**config.mk**
```make
export PLATFORM = asap7
export DESIGN_NAME = hex_display_scanner
export DESIGN_NICKNAME = d
export VERILOG_FILES = /design/src/rtl/hex_disp_pkg.sv /design/src/rtl/counter_Hexa.sv /design/src/rtl/hex_display_scanner.sv
export SDC_FILE = /design/constraint.sdc
export NUM_CORES = 1
export LEC_CHECK = 0
export ABC_CLOCK_PERIOD_IN_PS = 435
export BUFFER_PORTS_ARGS = -buffer_cell BUFx3_ASAP7_75t_R
export CAP_MARGIN = 20
export CELL_PAD_IN_SITES_DETAIL_PLACEMENT = 1
export CELL_PAD_IN_SITES_GLOBAL_PLACEMENT = 1
export CORE_ASPECT_RATIO = 0.75
export CORE_MARGIN = 3
export CORE_UTILIZATION = 51
export CORNER = TC
export CTS_CLUSTER_SIZE = 16
export DETAILED_ROUTE_END_ITERATION = 16
export PLACE_DENSITY_LB_ADDON = 0.3
export RECOVER_POWER = 25
export SLEW_MARGIN = 10
export SYNTH_ARGS = -nofsm -noshare
export SYNTH_HDL_FRONTEND = slang
export SYNTH_SLANG_ARGS = --single-unit
```
**constraint.sdc**
```tcl
# times in ps, capacitances in fF
create_clock -name clk -period 435 [get_ports clk]
set_input_delay 21.75 -clock clk [delete_from_list [all_inputs] [get_ports clk]]
set_output_delay 21.75 -clock clk [all_outputs]
set_load 1 [all_outputs]
```
**src/rtl/hex_disp_pkg.sv**
```systemverilog
// Shared definitions for the multiplexed 7-segment scanner: FSM encoding,
// blank segment pattern and small constant helpers used for sizing.
package hex_disp_pkg;

  // Scan FSM: dark gap between digits, then the lit dwell of one digit.
  typedef enum logic {
    BLANK = 1'b0,
    SHOW  = 1'b1
  } scan_state_t;

  // Active-low segments: all ones turns every segment off.
  localparam logic [6:0] SEG_BLANK = 7'b1111111;

  // Widest digit bank the scanner supports.
  localparam int MAX_DIGITS = 8;

  // All-ones anode pattern (every digit dark) for a bank of `width` digits.
  // Callers cast the result down to their own bank width.
  function automatic logic [MAX_DIGITS-1:0] an_off(input int width);
    logic [MAX_DIGITS-1:0] mask;
    mask = '0;
    for (int i = 0; i < MAX_DIGITS; i++) begin
      if (i < width) mask[i] = 1'b1;
    end
    return mask;
  endfunction

  // Width of the shared dwell/blank counter: enough bits for the longer of
  // the two periods, never less than one bit.
  function automatic int cnt_width(input int dwell, input int blank);
    int longest;
    longest = (dwell > blank) ? dwell : blank;
    return (longest > 1) ? $clog2(longest) : 1;
  endfunction

endpackage

```
**src/rtl/counter_Hexa.sv**
```systemverilog
// Combinational hex-to-7-segment decoder, active-low, bit 0 = segment a
// (pattern order gfedcba).
module counter_Hexa
  import hex_disp_pkg::*;
(
  input  logic [3:0] A,
  output logic [6:0] oM
);

  // Map one hex nibble to its segment pattern.
  always_comb begin
    // NOTE: assigning a default before the case keeps this block purely
    // combinational; a path that leaves oM unassigned would infer a latch.
    oM = SEG_BLANK;
    case (A)
      4'h0: oM = 7'b1000000;
      4'h1: oM = 7'b1111001;
      4'h2: oM = 7'b0100100;
      4'h3: oM = 7'b0110000;
      4'h4: oM = 7'b0011001;
      4'h5: oM = 7'b0010010;
      4'h6: oM = 7'b0000010;
      4'h7: oM = 7'b1111000;
      4'h8: oM = 7'b0000000;
      4'h9: oM = 7'b0011000;
      4'hA: oM = 7'b0001000;
      4'hB: oM = 7'b0000011;
      4'hC: oM = 7'b1000110;
      4'hD: oM = 7'b0100001;
      4'hE: oM = 7'b0000110;
      4'hF: oM = 7'b0001110;
      default: oM = SEG_BLANK;
    endcase
  end

endmodule

```
**src/rtl/hex_display_scanner.sv**
```systemverilog
// Time-multiplexed common-anode 7-segment controller. A two-state FSM
// alternates a dark gap (BLANK) and a lit dwell (SHOW) for each digit in
// turn; one shared decoder converts the selected digit register. Every
// output is registered, so pins follow the FSM with one cycle of lag.
module hex_display_scanner
  import hex_disp_pkg::*;
#(
  parameter  int NUM_DIGITS   = 4,
  parameter  int DWELL_CYCLES = 50000,
  parameter  int BLANK_CYCLES = 500,
  localparam int AW           = $clog2(NUM_DIGITS)
) (
  input  logic                  clk,
  input  logic                  rst,
  input  logic                  wr_en,
  input  logic [AW-1:0]         wr_addr,
  input  logic [3:0]            wr_data,
  input  logic [NUM_DIGITS-1:0] blank_mask,
  output logic [6:0]            seg,
  output logic [NUM_DIGITS-1:0] an,
  output logic [AW-1:0]         digit_idx,
  output logic                  frame_tick
);

  localparam int                    CNT_W      = cnt_width(DWELL_CYCLES, BLANK_CYCLES);
  localparam logic [CNT_W-1:0]      DWELL_LAST = CNT_W'(DWELL_CYCLES - 1);
  localparam logic [CNT_W-1:0]      BLANK_LAST = CNT_W'(BLANK_CYCLES - 1);
  localparam logic [AW-1:0]         IDX_LAST   = AW'(NUM_DIGITS - 1);
  localparam logic [NUM_DIGITS-1:0] AN_OFF     = NUM_DIGITS'(an_off(NUM_DIGITS));

  scan_state_t     r_state;
  logic [CNT_W-1:0] r_cnt;
  logic [AW-1:0]   r_idx;
  logic [3:0]      r_digits [NUM_DIGITS];

  logic [3:0]            w_digit;
  logic [6:0]            w_seg;
  logic                  w_lit;
  logic                  w_dwell_end;
  logic [NUM_DIGITS-1:0] w_an_sel;

  // Digit currently in its slot feeds the single shared decoder.
  assign w_digit     = r_digits[r_idx];
  // The slot drives the pins only while showing and not masked off.
  assign w_lit       = (r_state == SHOW) && !blank_mask[r_idx];
  assign w_dwell_end = (r_state == SHOW) && (r_cnt == DWELL_LAST);
  // One-hot-low anode for the current slot.
  assign w_an_sel    = ~(NUM_DIGITS'(1) << r_idx);

  counter_Hexa u_decoder (
    .A  (w_digit),
    .oM (w_seg)
  );

  // Host write port into the digit register file; out-of-range indices drop.
  always_ff @(posedge clk) begin
    if (rst) begin
      // NOTE: this register file is small and must read as 0 after reset,
      // so every entry is cleared explicitly; a large RAM would not be.
      for (int i = 0; i < NUM_DIGITS; i++) begin
        r_digits[i] <= 4'h0;
      end
    end else if (wr_en && (int'(wr_addr) < NUM_DIGITS)) begin
      r_digits[wr_addr] <= wr_data;
    end
  end

  // Scan FSM plus registered pin drivers, all computed from pre-edge state.
  always_ff @(posedge clk) begin
    if (rst) begin
      // NOTE: sequential state uses non-blocking assignments so every
      // right-hand side below sees the value from before this edge.
      r_state    <= BLANK;
      r_cnt      <= '0;
      r_idx      <= '0;
      seg        <= SEG_BLANK;
      an         <= AN_OFF;
      digit_idx  <= '0;
      frame_tick <= 1'b0;
    end else begin
      case (r_state)
        BLANK: begin
          if (r_cnt == BLANK_LAST) begin
            r_cnt   <= '0;
            r_state <= SHOW;
          end else begin
            r_cnt <= r_cnt + 1'b1;
          end
        end
        SHOW: begin
          if (w_dwell_end) begin
            r_cnt   <= '0;
            r_state <= BLANK;
            r_idx   <= (r_idx == IDX_LAST) ? '0 : r_idx + 1'b1;
          end else begin
            r_cnt <= r_cnt + 1'b1;
          end
        end
        default: begin
          r_cnt   <= '0;
          r_state <= BLANK;
        end
      endcase

      seg        <= w_lit ? w_seg    : SEG_BLANK;
      an         <= w_lit ? w_an_sel : AN_OFF;
      digit_idx  <= r_idx;
      // Pulse right after the last digit's dwell ends and the scan wraps.
      frame_tick <= w_dwell_end && (r_idx == IDX_LAST);
    end
  end

endmodule

```
==> results of run 1 <==
[path summary, 6_finish.rpt]
check                                           from                       end  slack [ps]  cells past startpoint
worst max-delay path             r_cnt[0]$_SDFF_PP0_       r_cnt[8]$_SDFF_PP0_         108                      5
worst min-delay path                      wr_data[1]  r_digits[3][1]$_DFFE_PP_           8                      3
worst max register to register   r_cnt[0]$_SDFF_PP0_       r_cnt[8]$_SDFF_PP0_         108                      5
worst min register to register  r_cnt[15]$_SDFF_PP0_      r_cnt[15]$_SDFF_PP0_          64                      1
[worst max-delay path: cells and delay by family, from the launching register on]
kind | cells | cell delay, ps
AO/OA/AOI/OAI | 2 | 73
flip-flops | 1 | 80
AND/OR/NAND/NOR | 3 | 173
[cell families after synthesis]
group / Yosys count / synth area share (%)
adder cells (fa/ha/maj): 1 / 0.3507
flip-flops: 51 / 39.75
AND/OR/NAND/NOR: 114 / 28.18
AO/OA/AOI/OAI: 60 / 22.92
buffers and inverters: 51 / 7.054
XOR/XNOR: 4 / 1.754
[registers in the layout, indices dropped and copies added (netlist names), named ones only]
signal,flops
r_state,1
an,4
r_digits,16
r_idx,2
seg,7
digit_idx,2
frame_tick,1
r_cnt,16
[routing by layer]
metal	part of all wire [%]	global-route usage, %	wire, um
M2	48	10.32	343
M3	40	6.468	290
M4	11	2.115	78
M5	1.4	0.7705	10
M6	0	0	0
M7	0	0	0
[through the flow]
stage	hold WS (ps)	power [uW]
final	7.603	231.9
after global routing	2.545	237.9
after CTS	1.751	233.2
after detailed placement	47.47	169.7
after global placement	46.65	169.3
after floorplan	26.22	165.0
[power by group]
group          internal (uW)  total [uW]  switching (uW)
Combinational           11.4        21.9            10.5
Sequential               141         143            2.73
Clock                   25.6        66.8            41.2
Total                    177         232            54.4
[cell type report]
cell class,count,share of cell area (%)
multi-input combinational,179,47.51
sequential,51,35.50
timing repair buffer,39,7.379
inverter,41,4.351
tap,52,3.620
clock buffer,7,1.636
[synth_stat cells, drive strengths merged, types with 2 or more instances]
cell    count  area share (%)
BUF        10             2.2
AO211      10             6.2
NOR2        5             1.2
DFFHQN     51              40
OAI21      11             3.4
NAND2      18             4.2
AOI21       3            0.94
AO21       11             2.6
AND2       23             5.4
OR4        10             2.7
XNOR2       2            0.90
XOR2        2            0.86
AND3       17             4.0
AOI211      9             4.2
AND4        7             1.9
AO221       2            0.78
INV        41             4.9
OA211      11             3.4
OR5         5             1.6
OR3        25             5.8
==> metrics.log, run 1 <==
[metrics] DIE HEIGHT: 13.42 um
[metrics] register area share after synthesis: 39.75%
[metrics] slowest cell on the critical path: DFFHQNx1_ASAP7_75t_R
[metrics] final critical-path share of the clock period: 75.19%
[metrics] type of the tightest min-delay check: in -> reg
[metrics] placer congestion estimate: 0.5574
[metrics] number of global-route vias before repair: 2,351
[metrics] number of distinct library cell variants in the gate-level netlist after synthesis: 32
[metrics] effective utilization at floorplan: 54.23%
[metrics] number of max-slew violations in the final report: 0
[metrics] maximum ir drop on the vdd rail: 1908 uV
[metrics] Highest Clock Rate: 3058 MHz
[metrics] element type at the critical path end: flip-flop
[metrics] maximum number of pins on one net before global-route repair: 21
[metrics] Post-Syn Nets: 294
[metrics] Maximum Capacitance Violations: 0
[metrics] fin nets: 330
[metrics] number of synthesized register bits: 51
[metrics] Max Root-Sink Buffers: 2
[metrics] async set-reset flop share out of synthesis: 0%
[metrics] TritonCTS clock tree: built
[metrics] leading cell types in the layout, fill and taps excluded: 51 x DFFHQNx1_ASAP7_75t_R, 39 x INVx1_ASAP7_75t_R, 27 x BUFx2_ASAP7_75t_R, 25 x OR3x1_ASAP7_75t_R, 23 x AND2x2_ASAP7_75t_R
[metrics] most common cell after layout, fill and taps aside: DFFHQNx1_ASAP7_75t_R
[metrics] Least-Margin Pin Slew: 134.4 ps
[metrics] Fillers: 510
[metrics] # hold bufs at CTS: 13
[metrics] initial detailed-routing violation count: 60
[metrics] Required @ worst endpoint: just under 500 ps
[metrics] synthesized instance count: 281
[metrics] startpoint type of the worst setup path: flip-flop
[metrics] area growth from synthesis to layout: 11.96%
[metrics] final-report setup violation count: 0
[metrics] Synthesis Warnings: 1
[metrics] worst setup margin: approximately 110 ps
[metrics] areal power density over the cells: 5536 nW/um^2
[metrics] unrepaired setup endpoints after global routing: no
[metrics] global-route wire length before repair: 1138 um
[metrics] post-CTS setup-driven buffer insertion count: 0
[metrics] Total Negative Setup Slacks: 0 ps
[metrics] final standard cell utilization of the core: approximately 61%
[metrics] slew margin rel.: 58.01%
[metrics] data arrival at the endpoint of the critical path: 384 ps
[metrics] post-route cell area: 41.89 sq um
[metrics] detailed placement HPWL: 557.3 um
[metrics] Site Rows: 26
[metrics] io pins: 27
[metrics] die extent in x: 15.89 um
[metrics] cell area after synthesis: ~37 sq um
[metrics] buffers added on ports: 26
[metrics] total global-route track usage: between 4 and 5%
[metrics] sequence of cells on the critical path: OR4x1 -> OR5x1 -> OA31x2 -> AND2x2 -> OA211x2
[metrics] combined flip-flop and latch cell area: 14.87 sq um
[metrics] Final Instance Count excl. Fillers: 369
[metrics] die footprint: about 210 sq um
[metrics] core area: 68.99 sq um
[metrics] area of the multi-input gates: between 15 and 20 sq um
[metrics] Crit Path Category: reg -> reg
[metrics] Worst Setup Slack post-DPL: approximately 110 ps
[metrics] minimum clock period after layout: 327.1 ps
[metrics] most instantiated flip-flop cell in the synthesis netlist: DFFHQNx1_ASAP7_75t_R
[metrics] post-place instance area: 40.39 sq um
[metrics] largest stage delay on the critical path: 80 ps
[metrics] detailed-route via count: between 2k and 3k
[metrics] post-cts sizing count: 0
[metrics] dpl cells: 349
[metrics] htree depth: 2
[metrics] number of sinks on the clock net: 51
[metrics] run status: finished clean
[metrics] count of inserted antenna diode cells: 0
[metrics] buffer type at the clock tree root: BUFx2_ASAP7_75t_R
[metrics] Skew-Pair Late Insertion Delay: around 56 ps
[metrics] Residual DRC: 0
[metrics] number of hold violations in the final report: 0
[metrics] clock-pin transition on the worst setup and hold timing paths: 42 ps
[metrics] number of antenna-violating nets in the routed design: 0
[metrics] DR WL/cell: 1.957 um
[metrics] remaining global-route overflow: 0
[metrics] Max Clock Skew: 5.427 ps
[metrics] critical path peak fanout: 11
[metrics] via-per-instance ratio: roughly 6.9
[metrics] Pleak: 0.03803 uW
[metrics] first-pass iteration count of the detailed router: 4
[metrics] CTS buffer count: 5
[metrics] mean area per synthesized cell: 0.1331 sq um
[metrics] fraction of layout cells with a size suffix above 1: 30.91%
[metrics] final wirelength: 722 um
Note: power is estimated with default switching activity, not from simulation.
==> inputs of run 2 (changes only) <==
Settings changed: ABC_CLOCK_PERIOD_IN_PS 435 to 270, CORE_UTILIZATION 51 to 43.
Clock period 435 ps to 270 ps, I/O delays scaled along.
==> run 2 against run 1 <==
The run now ends with negative setup slack unresolved. Cell count up 9.5%. Register-to-register slack worse by 110 ps. Global-route usage down 0.17 points. Clock skew down 1.1 ps. Sequential power up 61%. Wire length up 3.9%.
==> metrics.log, run 2 (same netlist as run 1, synthesis figures left out) <==
[metrics] run status: finished with violations
[metrics] failing checks: negative setup slack
[metrics] element type at the critical path end: flip-flop
[metrics] Site Rows: 29
[metrics] number of cells traversed by the worst register-to-register path: 5
[metrics] Skew-Pair Late Insertion Delay: ~58 ps
[metrics] DIE HEIGHT: 14.08 um
[metrics] number of antenna-violating nets in the routed design: 0
[metrics] fraction of layout cells with a size suffix above 1: 36.71%
[metrics] io pins: 27
[metrics] clock-pin transition on the worst setup and hold timing paths: between 20 and 30 ps
[metrics] areal power density over the cells: 9509 nW/um^2
[metrics] final wirelength: around 750 um
[metrics] combined flip-flop and latch cell area: around 15 sq um
[metrics] Maximum Capacitance Violations: 0
[metrics] Critical Path Source: r_cnt[2]$_SDFF_PP0_
[metrics] global-route wire length before repair: 1211 um
[metrics] number of global-route vias before repair: 2,468
[metrics] critical path peak fanout: 5
[metrics] unrepaired setup endpoints after global routing: yes
[metrics] GR Layer Usage M4: 1.594%
[metrics] buffers added on ports: 26
[metrics] maximum number of pins on one net before global-route repair: 18
[metrics] leading cell types in the layout, fill and taps excluded: 51 x DFFHQNx1_ASAP7_75t_R, 47 x BUFx3_ASAP7_75t_R, 39 x INVx1_ASAP7_75t_R, 25 x OR3x1_ASAP7_75t_R, 22 x AND2x2_ASAP7_75t_R
[metrics] worst setup margin: -5.269 ps
[metrics] startpoint type of the worst setup path: flip-flop
[metrics] detailed-route via count: between 2k and 3k
[metrics] core area: 84.14 sq um
[metrics] Crit Path Category: reg -> reg
[metrics] final critical-path share of the clock period: 102.0%
[metrics] Worst Setup Slack post-DPL: -1.626 ps
[metrics] die footprint: 236.1 sq um
[metrics] fin nets: 358
[metrics] htree depth: 2
[metrics] most common cell after layout, fill and taps aside: DFFHQNx1_ASAP7_75t_R
[metrics] total global-route track usage: 3.850%
[metrics] Residual DRC: 0
[metrics] launch point of the worst hold path: wr_en
[metrics] die extent in x: 16.77 um
[metrics] initial detailed-routing violation count: 24
[metrics] slack of the worst reg-to-reg path: -5 ps
[metrics] CTS buffer count: 5
[metrics] Highest Clock Rate: approximately 3600 MHz
[metrics] number of hold violations in the final report: 0
[metrics] via-per-instance ratio: roughly 6.5
[metrics] largest registers: r_cnt: 16 flops, r_digits: 16 flops, seg: 7 flops
[metrics] GRT busiest layer: M2
[metrics] Max Clock Skew: 4.376 ps
[metrics] number of max-slew violations in the final report: 0
[metrics] Required @ worst endpoint: 324 ps
[metrics] TritonCTS clock tree: built
[metrics] Fillers: 595
[metrics] data arrival at the endpoint of the critical path: ~330 ps
[metrics] area growth from synthesis to layout: 20.69%
[metrics] minimum clock period after layout: between 200 and 300 ps
[metrics] area of the multi-input gates: 19.96 sq um
[metrics] final-report setup violation count: 3
[metrics] count of inserted antenna diode cells: 0
[metrics] first-pass iteration count of the detailed router: 2
[metrics] detailed placement HPWL: 597.5 um
[metrics] type of the tightest min-delay check: in -> reg
[metrics] remaining global-route overflow: 0
[metrics] maximum ir drop on the vdd rail: between 4000 and 5000 uV
[metrics] buffer type at the clock tree root: BUFx4_ASAP7_75t_R
[metrics] number of sinks on the clock net: 51
[metrics] Max Root-Sink Buffers: 2
[metrics] global-route track usage on M2: roughly a tenth
[metrics] placer congestion estimate: 0.5976
[metrics] effective utilization at floorplan: 44.46%
[metrics] post-place instance area: 42.49 sq um
[metrics] GR M3 Demand/Resource: 6.258%
[metrics] overall power after layout: about 430 uW
[metrics] worst hold slack across all endpoints: between 7 and 8 ps
[metrics] slew margin rel.: slightly below 70%
[metrics] DR WL/cell: 1.856 um
[metrics] Critical R2R Launch: r_cnt[2]$_SDFF_PP0_
[metrics] post-route cell area: ~45 sq um
[metrics] Least-Margin Pin Slew: 98.98 ps
[metrics] Pleak: ~0.044 uW
-- run 2: area by class of cell --
cell class | count | area share (%)
Timing Repair Buffer | 67 | 12.33
Inverter | 41 | 4.068
Clock buffer | 8 | 2.712
Sequential cell | 51 | 32.94
Multi-Input combinational cell | 179 | 44.20
Tap cell | 58 | 3.746
-- run 2: worst min path at each step --
stage                              endpoint  slack [ps]  cells after the start
6_report       r_digits[1][1]$_SDFFCE_PN0P_           8                      3
5_1_grt        r_digits[1][2]$_SDFFCE_PN0P_           8                      3
4_1_cts            r_digits[3][3]$_DFFE_PP_      0.0004                      3
3_5_place_dp   r_digits[0][1]$_SDFFCE_PN0P_          40                      3
3_3_place_gp   r_digits[0][3]$_SDFFCE_PN0P_          39                      3
2_1_floorplan  r_digits[0][0]$_SDFFCE_PN0P_          18                      2
-- run 2: what timing repair did --
action / 4_1_cts / 5_1_grt
endpoints found under the hold margin: 19 / 3
gates resized for setup: 0 / 2
hold buffers: 14 / 3
setup buffers: 1 / 1
setup endpoints to repair: 3 / 6
pin swaps: 1 / 1
-- run 2: per-stage QoR --
step | utilization (%) | setup TNS [ps] | std cells
2_1_floorplan | - | -141.3 | 281
3_3_place_gp | 50.49 | 0 | 377
3_5_place_dp | 50.49 | -3.229 | 377
4_1_cts | 53.27 | -7.539 | 400
5_1_grt | 53.66 | -27.09 | 404
6_report | 53.66 | -9.991 | 404
-- run 2: power breakdown --
part	switching [uW]	internal (uW)
clock network	69.1	89.5
registers	3.19	227
logic	18.9	21.7
total	91.1	338
-- run 2: worst max-delay path, cell delays in order, from the launching register on --
cell and delay, ps:
DFFHQNx1_ASAP7_75t_R 57, OR4x1_ASAP7_75t_R 54, OR5x1_ASAP7_75t_R 50, OR5x1_ASAP7_75t_R 57, XNOR2x1_ASAP7_75t_R 29, AND2x2_ASAP7_75t_R 23
-- run 2: routing by layer --
layer,routed length (um),up-vias,share of wire (%)
M2,389,1444,52
M6,0,0,0
M4,58,8,7.7
M7,0,-,0
M1,-,1112,-
M5,8,0,1.1
M3,294,80,39
